===== src/rtl/popcount_tnn_pkg.sv =====
// popcount_tnn_pkg: shared state type and sizing helpers for the serial popcount unit
package popcount_tnn_pkg;
  typedef enum logic [1:0] {IDLE, ACCUM, DONE} state_t;
  function automatic int calc_nb(input int n, input int c);
    return (n + c - 1) / c;
  endfunction
  function automatic int calc_outw(input int n);
    return $clog2(n + 1);
  endfunction
  // ones mark the low input bits discarded in approximate mode
  function automatic logic [255:0] drop_mask(input int drop);
    logic [255:0] m;
    m = '0;
    for (int i = 0; i < drop; i++) m[i] = 1'b1;
    return m;
  endfunction
endpackage


===== src/rtl/popcount_chunk.sv =====
// popcount_chunk: combinational population count of one CHUNK-bit slice
module popcount_chunk #(
  parameter int CHUNK = 8,
  localparam int CW = $clog2(CHUNK + 1)
) (
  input  logic [CHUNK-1:0] bits,
  output logic [CW-1:0]    count
);
  always_comb begin
    count = '0;
    for (int i = 0; i < CHUNK; i++) count = count + CW'(bits[i]);
  end
endmodule


===== src/rtl/popcount_tnn_serial.sv =====
// popcount_tnn_serial: multi-cycle popcount reducing CHUNK bits per beat with threshold activation
module popcount_tnn_serial
  import popcount_tnn_pkg::*;
#(
  parameter int N_IN = 29,
  parameter int CHUNK = 8,
  parameter int APPROX_DROP = 4,
  localparam int OUT_W = calc_outw(N_IN)
) (
  input  logic             clk,
  input  logic             rst,
  input  logic             in_valid,
  output logic             in_ready,
  input  logic [N_IN-1:0]  in_vec,
  input  logic             in_approx,
  input  logic [OUT_W-1:0] in_thresh,
  output logic             out_valid,
  input  logic             out_ready,
  output logic [OUT_W-1:0] out_count,
  output logic             out_act,
  output logic             busy
);
  localparam int NB = calc_nb(N_IN, CHUNK);
  localparam int IW = NB > 1 ? $clog2(NB) : 1;
  localparam int CW = $clog2(CHUNK + 1);
  localparam logic [255:0] DMASK = drop_mask(APPROX_DROP);
  state_t state;
  logic [N_IN-1:0] vec_r;
  logic [OUT_W-1:0] thr_r, acc, sum;
  logic [IW-1:0] idx;
  logic [NB*CHUNK-1:0] padded;
  logic [CHUNK-1:0] slice;
  logic [CW-1:0] cnt;
  // last chunk is zero-padded so the indexed slice never reads past the vector
  always_comb begin
    padded = '0;
    padded[N_IN-1:0] = vec_r;
    slice = padded[idx*CHUNK +: CHUNK];
  end
  popcount_chunk #(.CHUNK(CHUNK)) u_chunk (.bits(slice), .count(cnt));
  assign sum = acc + OUT_W'(cnt);
  assign in_ready = state == IDLE;
  assign out_valid = state == DONE;
  assign busy = state != IDLE;
  always_ff @(posedge clk or posedge rst)
    if (rst) begin
      state <= IDLE;
      vec_r <= '0;
      thr_r <= '0;
      acc <= '0;
      idx <= '0;
      out_count <= '0;
      out_act <= 1'b0;
    end else
      case (state)
        IDLE: if (in_valid) begin
          vec_r <= in_approx ? in_vec & ~DMASK[N_IN-1:0] : in_vec;
          thr_r <= in_thresh;
          acc <= '0;
          idx <= '0;
          state <= ACCUM;
        end
        ACCUM: begin
          acc <= sum;
          idx <= idx + IW'(1);
          if (idx == IW'(NB - 1)) begin
            out_count <= sum;
            out_act <= sum >= thr_r;
            state <= DONE;
          end
        end
        DONE: if (out_ready) state <= IDLE;
        default: state <= IDLE;
      endcase
endmodule


===== config.mk =====
export PLATFORM = ihp-sg13g2
export DESIGN_NAME = popcount_tnn_serial
export DESIGN_NICKNAME = d
export VERILOG_FILES = /design/src/rtl/popcount_tnn_pkg.sv /design/src/rtl/popcount_chunk.sv /design/src/rtl/popcount_tnn_serial.sv
export SDC_FILE = /design/constraint.sdc
export NUM_CORES = 1
export LEC_CHECK = 0
export ABC_AREA = 0
export BUFFER_PORTS_ARGS = -buffer_cell sg13g2_buf_2
export CORE_AREA = 18 18 157 160
export DETAILED_ROUTE_END_ITERATION = 12
export DIE_AREA = 0 0 175 178
export PLACE_DENSITY = 0.49
export SYNTH_ARGS = -nofsm -noshare
export SYNTH_HDL_FRONTEND = slang
export SYNTH_SLANG_ARGS = --single-unit

===== constraint.sdc =====
create_clock -name clk -period 7.6 [get_ports clk]
set_input_delay 0.76 -clock clk [delete_from_list [all_inputs] [get_ports clk]]
set_output_delay 0.76 -clock clk [all_outputs]
set_load 0.02 [all_outputs]

==> metrics.md, run 1 <==
| Metric | Value |
|---|---|
| GRT overflow | 0 |
| Root buffer cell | buf_8 |
| RSZ-0062 raised after global routing | no |
| Setup_tns | 0 ps |
| Area of the multi-input gates | 2630 um2 |
| Max FO, Critical Path | 8 |
| Ys Warns | 1 |
| Max Slew Vio Count | 0 |
| Placed insts | 355 |
| Max-fanout violation count | 0 |
| Vias in the first global route | 2474 |
| Antenna cells | 0 |
| Synthesized flop and latch total | about 50 |
| Initial cell density of the core | 27.3% |
| Routed wire per std cell | 26.6 um |
| Tapcells | 0 |
| CTS tree | done |
| Seq/Total Area, Yosys | between 40% and 50% |
| Max-cap viol count | 0 |
| GRT Total Usage | 4.50% |
| CP cell instances | buf_1 -> mux4_1 -> xnor2_1 -> nand2_1 -> a221oi_1 -> and4_1 -> a22oi_1 -> o21ai_1 -> nand3_1 -> xor2_1 -> a21o_1 -> o21ai_1 |
| Count of buffers from port buffering | 47 |
| Deepest clock path buffer count | 2 |
| Largest net degree at the start of global routing | 9 |
| Routed Antenna Nets | 0 |
| Gate Count Post-Synth | about 300 |
| Final Util | 30.8% |
| CP Launch Type | flop |
| Status | complete, no violations |
| DR vias/cell | 6.30 |
| CP Capture Type | flop |
| Clk Latency, worst-skew pair | 180 ps |
| Period utilization | 39.8% |
| Die Ht | 178 um |
| Crit path time final | around 3000 ps |
| # DRC | 0 |
| TritonRoute pass-1 iters | 4 |
| Relative slew slack | about four fifths |
| CP arrival | around 3100 ps |
| Synthesized cell area | about 5300 um2 |
| Synthesis-to-finish area growth | 13.0% |
| Top cell by count, worst path | o21ai_1 |
| Post-route insts no fill | 371 |
| Die width | between 150 and 200 um |
| Syn_nets | 340 |
| Clock sinks | 49 |
| Share of cells above drive strength 1 | around 16% |
| Mapped Avg Cell Area | about 18 um2 |
| Boundary Pins | 48 |
| Initial antenna violation count | 0 |
| # hold bufs at CTS | 0 |
| Post-CTS resize count | 0 |
| Final wirelength | roughly 10 mm |
| Final Hold Fails | 0 |
| Netlist cell types | 30 |
| Fillers | 1310 |
| DP Wirelength | 7.96 mm |
| HP Class | flop to flop |
| # setup viols final | 0 |
| CTS H-tree depth | 3 |
| CP max stage cell | mux4_1 |
| Global-route wire length before repair | around 16 mm |
| Register Area | ~2400 um2 |
| Final GP Congestion | about 0.48 |
| Vias | 2337 |
| Post CTS Setup Buffer Count | 0 |
| Slew @ Worst Pin | a little over 500 ps |
| Clock transition at path regs | around 30 ps |
| Worst setup path category | flop to flop |
| Core Region | roughly 19000 um2 |
| Worst Skew | between 4 and 5 ps |
| TritonCTS buffer count | 9 |
| Layout Nets | slightly above 400 |
| Die footprint | ~31000 um2 |
| FMAX | approximately 330 MHz |
| Number of DRC markers in iteration 0 | approximately 110 |
| Std cell rows | 37 |
| WP data required | about 7700 ps |
| Max stage delay on crit path | 370 ps |
flip-flops by register name, summed over array words and instances (netlist names):
signal     cells
state          2
idx            2
out_count      5
out_act        1
vec_r         29
acc            5
thr_r          5
cell families (layout without fill, tap and decap cells):
kind of cell	Yosys count	in the layout	synth area share, %
xor+xnor	14	14	3.84
simple gates	104	104	17.9
mux	46	46	17.7
buf+inv	35	105	4.87
compound gates	53	53	10.4
flops	49	49	45.4
critical path, delay by kind of cell (launching register included):
family | cells | cell delay, ps
AOI/OAI and AO/OA | 5 | 930
and+or+nand+nor | 3 | 590
xor gates and xnor gates | 2 | 480
muxes | 1 | 370
DFF | 1 | 280
buffers and inverters | 1 | 250
metrics by stage:
| stage | instance area [um2] | hold slack [ps] | setup slack (ps) |
|---|---|---|---|
| finish | 5980 | 283 | 4580 |
| CTS | 5980 | 289 | 4570 |
| global route | 5980 | 309 | 4270 |
| global placement | 5730 | 275 | 4630 |
| floorplan | 5290 | 262 | 5230 |
| detailed placement | 5730 | 280 | 4590 |
routing by layer:
metal,wire length (um),share of wire (%),GRT usage (%)
Metal2,5510,56,12.2
Metal3,4140,42,6.52
Metal4,227,2.3,0
Metal5,0,0,0
cells in the final DEF, fill, tap and decap left out, types with 5 or more instances in the layout:
cell type	instances
nor3_1	7
mux4_1	5
inv_1	26
a22oi_1	11
buf_8	9
a21o_1	6
nor2_1	14
dfrbpq_1	49
and3_1	5
mux2_1	41
nand3_1	11
nand2b_1	7
a21oi_1	6
buf_2	47
xnor2_1	10
o21ai_1	25
or2_1	6
buf_1	23
and2_1	7
nand2_1	27
cells in the mapped netlist:
library cell	n	area, um2
o21ai_1	25	227
a21oi_1	6	54.4
nor2_1	14	102
and3_1	5	63.5
nor2b_1	4	36.3
nor4_1	4	43.5
a21o_1	6	76.2
dfrbpq_1	49	2400
a221oi_1	4	58.1
nand4_1	3	32.7
mux4_1	5	191
mux2_1	41	744
xnor2_1	10	145
nand2_1	27	196
and2_1	7	63.5
or3_1	3	38.1
buf_1	12	87.1
nand2b_1	7	63.5
xor2_1	4	58.1
nor3_1	7	63.5
a21oi_2	1	14.5
a22oi_1	11	119
or2_1	6	54.4
inv_1	19	103
nand3_1	11	99.8
nor3_2	1	16.3
and4_1	4	58.1
buf_8	1	23.6
buf_4	3	43.5
or4_1	1	14.5
layout make-up:
type / count / area share (%)
Inverter: 19 / 1.73
Clock inverter: 7 / 0.637
Timing Repair Buffer: 70 / 9.92
Sequential cell: 49 / 40.1
Clock buffer: 9 / 3.55
Multi-Input combinational cell: 217 / 44.0
final timing paths:
kind | from | endpoint | slack, ps | cells after the start
setup / recovery | idx[0]$_DFFE_PP0P_ | out_act$_DFFE_PP0P_ | 4580 | 12
hold / removal | out_count[1]$_DFFE_PP0P_ | out_count[1]$_DFFE_PP0P_ | 280 | 2
setup reg to reg | idx[0]$_DFFE_PP0P_ | out_act$_DFFE_PP0P_ | 4580 | 12
hold reg to reg | out_count[1]$_DFFE_PP0P_ | out_count[1]$_DFFE_PP0P_ | 280 | 2
max in group asynchronous | rst | vec_r[10]$_DFFE_PP0P_ | 5950 | 5
min in group asynchronous | rst | thr_r[4]$_DFFE_PP0P_ | 910 | 2
Power of run 1 is not shown: default switching activity piles up to over one toggle a cycle in this logic, so the estimate is an artifact.
==> run 2, diff against run 1 <==
clock period = 2.8 ns   (was 7.6 ns; I/O delays follow)
==> metrics.md, run 2 (synthesized netlist as in run 1, its figures left out) <==
| Metric | Value |
|---|---|
| Number of DRC markers in iteration 0 | 96 |
| Relative slew slack | between 80% and 90% |
| CTS H-tree depth | 3 |
| Die footprint | about 31000 um2 |
| Setup_tns | 0 ps |
| Clk Latency, worst-skew pair | ~180 ps |
| Max-cap viol count | 0 |
| Status | complete, no violations |
| # setup viols final | 0 |
| Area of the multi-input gates | 2650 um2 |
| Worst Path Buf+Inv | 4 |
| DP Area | ~5800 um2 |
| WP data required | between 2000 and 3000 ps |
| Slew @ Worst Pin | about 460 ps |
| Max stage delay on crit path | just under 300 ps |
| # hold bufs at CTS | 0 |
| Final Util | between 30% and 40% |
| Die Ht | approximately 180 um |
| Routed wire per std cell | 26.7 um |
| Placed insts | 364 |
| Vias | about 2.4k |
| HP Class | primary input to flop |
| Global-route wire length before repair | ~16 mm |
| TritonRoute pass-1 iters | 4 |
| Routed Antenna Nets | 0 |
| Boundary Pins | 48 |
| R2r setup slk | 260 ps |
| Fillers | around 1.3k |
| Vias in the first global route | roughly 2.5k |
| DP Wirelength | just over 8 mm |
| Final Hold Fails | 0 |
| Final wirelength | between 10 and 15 mm |
| Period utilization | about nine tenths |
| Synthesis-to-finish area growth | 15.5% |
| Most common cell after layout, fill and taps aside | buf_2 |
| Max Slew Vio Count | 0 |
| CP delay by family, top | compound AO/OA/AOI/OAI gates |
| Initial antenna violation count | 0 |
| Metal4 Routed Length | between 60 and 70 um |
| RSZ-0062 raised after global routing | no |
| Worst Skew | slightly above 3 ps |
| Metal2 wire length | between 6 and 7 mm |
| Layout Nets | roughly 420 |
| Initial cell density of the core | ~27% |
| Std cell rows | 37 |
| FMAX | just under 400 MHz |
| Deepest clock path buffer count | 2 |
| Count of buffers from port buffering | 47 |
| Most frequent cells in the layout | buf_2 (50), dfrbpq_1 (48), mux2_1 (41) |
| CP Capture Type | flop |
| Tapcells | 0 |
| TritonCTS buffer count | 9 |
| Clock transition at path regs | 30 ps |
| Antenna cells | 0 |
| CP cell instances | mux2_1 -> a22oi_1 -> buf_1 -> buf_1 -> or4_1 -> a21oi_1 -> a221oi_1 -> and4_1 -> a22oi_1 -> o21ai_1 -> buf_2 -> nand3_1 -> buf_4 -> xor2_1 -> a21o_1 -> o21ai_1 |
| Largest net degree at the start of global routing | 9 |
| Die width | between 150 and 200 um |
| CP Launch Type | flop |
| DR vias/cell | 6.12 |
| Post-Layout Inst Area | around 6100 um2 |
| Max FFs per register | 29 |
| Final GP Congestion | slightly below 0.5 |
| # DRC | 0 |
| Max FO, Critical Path | 8 |
| GRT overflow | 0 |
| Core Region | between 15000 and 20000 um2 |
| CP max stage cell | dfrbpq_1 |
| GRT Total Usage | about 4.7% |
| Wire length on Metal3 | 4.12 mm |
| Largest Register | vec_r |
| CTS tree | done |
| Post-route insts no fill | approximately 390 |
| Root buffer cell | buf_8 |
| CP arrival | roughly 2600 ps |
| Max-fanout violation count | 0 |
| Clock sinks | 49 |
| Share of cells above drive strength 1 | ~17% |
| Crit path time final | between 2000 and 3000 ps |
| Worst setup path category | flop to flop |
| Register Area | approximately 2400 um2 |
-- run 2: cell types whose count changed in the layout (fill, tap and decap cells not counted), sizes merged --
cell  change
buf      +14
-- run 2: worst register-to-register path: stages, from the launching register on --
cell and delay [ps]:
dfrbpq_1 290, mux2_1 210, a22oi_1 110, buf_1 160
buf_1 150, or4_1 130, a21oi_1 60, a221oi_1 210
and4_1 220, a22oi_1 110, o21ai_1 110, buf_2 110
nand3_1 80, buf_4 110, xor2_1 110, a21o_1 140
o21ai_1 90
-- run 2: repair_timing --
item / 4_1_cts / 5_1_grt
setup buffers: 0 / 5
setup endpoints to repair: 0 / 5
resized for setup: 0 / 4
-- run 2: path summary, 6_finish.rpt --
check | from | endpoint | cells after the start
max in group asynchronous | rst | vec_r[6]$_DFFE_PP0P_ | 5
max reg2reg | idx[1]$_DFFE_PP0P_ | out_act$_DFFE_PP0P_ | 16
max | idx[1]$_DFFE_PP0P_ | out_act$_DFFE_PP0P_ | 16
min | in_vec[0] | vec_r[0]$_DFFE_PP0P_ | 3
min in group asynchronous | rst | thr_r[3]$_DFFE_PP0P_ | 2
min reg2reg | out_count[2]$_DFFE_PP0P_ | out_count[2]$_DFFE_PP0P_ | 2
-- run 2: stage by stage --
stage	hold WS, ps	setup slack, ps
detailed placement	281	31.0
global placement	273	69.9
global route	268	10.7
floorplan	262	425
finish	280	264
CTS	269	14.1
-- run 2: layout make-up --
class	count	share of cell area, %
Inverter	19	1.69
Multi-Input combinational cell	217	43.3
Clock inverter	7	0.624
Sequential cell	49	39.3
Clock buffer	9	3.47
Timing Repair Buffer	84	11.6
-- run 2: metal layers --
layer | track usage (%) | share of wire [%]
Metal3 | 6.78 | 40
Metal4 | 0 | 0.61
Metal5 | 0 | 0
Metal2 | 12.7 | 59
Power of run 2 is left out for the same reason.
==> run 3, diff against run 2 <==
ABC_AREA = 1   (was 0)
CORE_AREA = 18 18 151 154   (was 18 18 157 160)
DIE_AREA = 0 0 169 172   (was 0 0 175 178)
PLACE_DENSITY = 0.5   (was 0.49)
==> metrics.md, run 3 <==
| Metric | Value |
|---|---|
| Status | complete, no violations |
| Fin worst setup slack | 342 ps |
| # DRC | 0 |
| Ys Warns | 1 |
| DR vias/cell | around 5.5 |
| Slew @ Worst Pin | between 300 and 400 ps |
| Combinational family with the most area after synthesis | simple AND/OR/NAND/NOR gates |
| Die footprint | slightly below 30000 um2 |
| Routed wire per std cell | approximately 23 um |
| CP startpoint | idx[1]$_DFFE_PP0P_ |
| Compound-Gate Fraction of Synth Area | under 10% |
| Largest net degree at the start of global routing | 9 |
| Synth top area cells | dfrbpq_1 (50%), mux2_1 (9.0%), nand2_1 (7.3%) |
| GRT Total Usage | approximately 4.5% |
| Layout Nets | about 420 |
| Core Region | ~18000 um2 |
| Final Hold Fails | 0 |
| WP data required | 2930 ps |
| Seq/Total Area, Yosys | 49.5% |
| Synthesized flop and latch total | between 40 and 50 |
| CP arrival | ~2600 ps |
| Netlist cell types | 26 |
| Worst r2r src | idx[1]$_DFFE_PP0P_ |
| Deepest clock path buffer count | 2 |
| Commonest cells in the netlist | dfrbpq_1 (49), nand2_1 (49), inv_1 (32), nand3_1 (29), nor2_1 (25) |
| CTS tree | done |
| Gate Count Post-Synth | a little over 300 |
| Antenna cells | 0 |
| FMAX | 407 MHz |
| CP cell instances | buf_1 -> nand2_1 -> nor2b_1 -> nor2_1 -> nand2_1 -> nand2_2 -> nand3_1 -> nand3_1 -> nand3b_1 -> inv_1 -> a21oi_2 -> xnor2_1 -> nand2b_1 -> nand3_1 -> a21oi_2 -> o21ai_1 -> nand2_2 -> nand2_1 -> nand2_1 -> nand2_2 -> a21oi_2 -> nand2_1 -> nand2_1 |
| CP Launch Type | flop |
| Period utilization | a little under 90% |
| CP max stage cell | dfrbpq_1 |
| Clock sinks | 49 |
| Initial antenna violation count | 0 |
| Relative slew slack | 86.1% |
| Max Slew Vio Count | 0 |
| Max-cap viol count | 0 |
| Setup_tns | 0 ps |
| # hold bufs at CTS | 0 |
| RSZ-0062 raised after global routing | no |
| Number of DRC markers in iteration 0 | around 110 |
| Simple-gate share of the synthesized area | ~25% |
| Max-fanout violation count | 0 |
| Setup WS pre-CTS | around 200 ps |
| Post-synth top area cell | dfrbpq_1 |
| Vias in the first global route | between 2k and 2.5k |
| Boundary Pins | 48 |
| Final GP Congestion | between 0.4 and 0.5 |
| Hold path start | in_vec[12] |
| Initial cell density of the core | approximately 28% |
| Share of cells above drive strength 1 | 21.4% |
| Final wirelength | between 9 and 10 mm |
| Die width | about 170 um |
| Most common cell after layout, fill and taps aside | nand2_1 |
| Hold Path End | vec_r[12]$_DFFE_PP0P_ |
| R2r setup slk | 340 ps |
| Hold Crit Depth | 3 |
| Root buffer cell | buf_4 |
| Max FO, Critical Path | 8 |
| Worst Path Buf+Inv | 2 |
| Global-route wire length before repair | 14.5 mm |
| Worst Skew | approximately 11 ps |
| Synth top area share | about 50% |
| Reg2Reg Capture Point | out_act$_DFFE_PP0P_ |
| TritonCTS buffer count | 9 |
| Clk Latency, worst-skew pair | between 200 and 250 ps |
| TritonRoute pass-1 iters | 4 |
| Mapped Avg Cell Area | ~16 um2 |
| Count of buffers from port buffering | 47 |
| Synthesis-to-finish area growth | 14.0% |
| HP Class | primary input to flop |
| Tapcells | 0 |
| DP Wirelength | roughly 7.3 mm |
| Vias | 2121 |
| Die Ht | between 150 and 200 um |
| Post-synthesis xor/xnor area fraction | 1.20% |
| Fillers | around 1.2k |
| Routed Antenna Nets | 0 |
| Clock transition at path regs | around 60 ps |
| CP delay by family, top | simple AND/OR/NAND/NOR gates |
| GRT overflow | 0 |
| Crit path time final | between 2000 and 2500 ps |
| Worst setup path category | flop to flop |
| Most frequent cells in the layout | nand2_1 (49), dfrbpq_1 (48), buf_2 (48) |
| Main flop type after synthesis | dfrbpq_1 |
| CP Capture Type | flop |
| CTS H-tree depth | 3 |
| Max FFs per register | 29 |
| Reg2reg path depth | 23 |
| Top cell by count, worst path | nand2_1 |
| # setup viols final | 0 |
| Std cell rows | 35 |
| Max stage delay on crit path | ~230 ps |
| Mux share of post-synthesis cell area | under 10% |
| Synthesized cell area | slightly below 5000 um2 |
| Syn_nets | around 350 |
| Largest Register | vec_r |
## run 3: cell types whose count changed after synthesis, sizes merged, moves of 5 or more
| cell | previous run | this run |
|---|---|---|
| nand3 | 11 | 29 |
| mux2 | 41 | 24 |
| a21oi | 7 | 17 |
| and2 | 7 | 1 |
| xnor2 | 10 | 3 |
| nor2 | 14 | 29 |
| a21o | 6 | 0 |
| or2 | 6 | 1 |
| and3 | 5 | 0 |
| inv | 19 | 36 |
| a22oi | 11 | 5 |
| mux4 | 5 | 0 |
| buf | 16 | 8 |
| nand2 | 27 | 59 |
## run 3: layout make-up
class,instances,area (um2),share of cell area (%)
flip-flops and latches,49,2400,43.5
clock buffers,9,131,2.36
inverters,36,207,3.74
clock inverters,7,38.1,0.689
multi-input cells,216,2140,38.7
repair buffers,71,610,11.0
## run 3: kinds of logic after synthesis
| logic type | Yosys count |
|---|---|
| multiplexers | 24 |
| AO/OA/AOI/OAI | 46 |
| XOR/XNOR | 4 |
| flip-flops | 49 |
| buffers and inverters | 44 |
| AND/OR/NAND/NOR | 142 |
## run 3: worst max-delay path by stage
stage | endpoint | slack [ps] | depth (start not counted)
3_5_place_dp | out_act$_DFFE_PP0P_ | 200 | 27
3_3_place_gp | out_act$_DFFE_PP0P_ | 300 | 24
5_1_grt | out_act$_DFFE_PP0P_ | 20 | 28
6_report | out_act$_DFFE_PP0P_ | 340 | 23
2_1_floorplan | out_act$_DFFE_PP0P_ | 700 | 24
4_1_cts | out_act$_DFFE_PP0P_ | 180 | 27
## run 3: what timing repair did
action | CTS | global route
setup endpoints to repair | 0 | 3
setup buffers | 0 | 6
resized for setup | 0 | 3
## run 3: stage by stage
step	utilization (%)	hold WS, ps	cells	cell area, um2
detailed placement	30.3	282	366	5310
CTS	31.2	192	382	5470
floorplan	-	277	309	4850
global route	31.5	182	388	5530
finish	31.5	212	388	5530
global placement	30.3	279	366	5310
## run 3: metal layers
layer / global-route usage [%] / routed length [um] / vias up
Metal3: 6.98 / 3870 / 12
Metal1: - / - / 1203
Metal4: 0 / 70 / 0
Metal2: 11.5 / 5160 / 906
Metal5: 0 / 0 / -
## run 3: worst min-delay path: cells and delay by family
family	cells	cell delay [ps]
buf+inv	1	60
simple gates	1	40
compound gates	1	40
Power of run 3 is left out for the same reason.
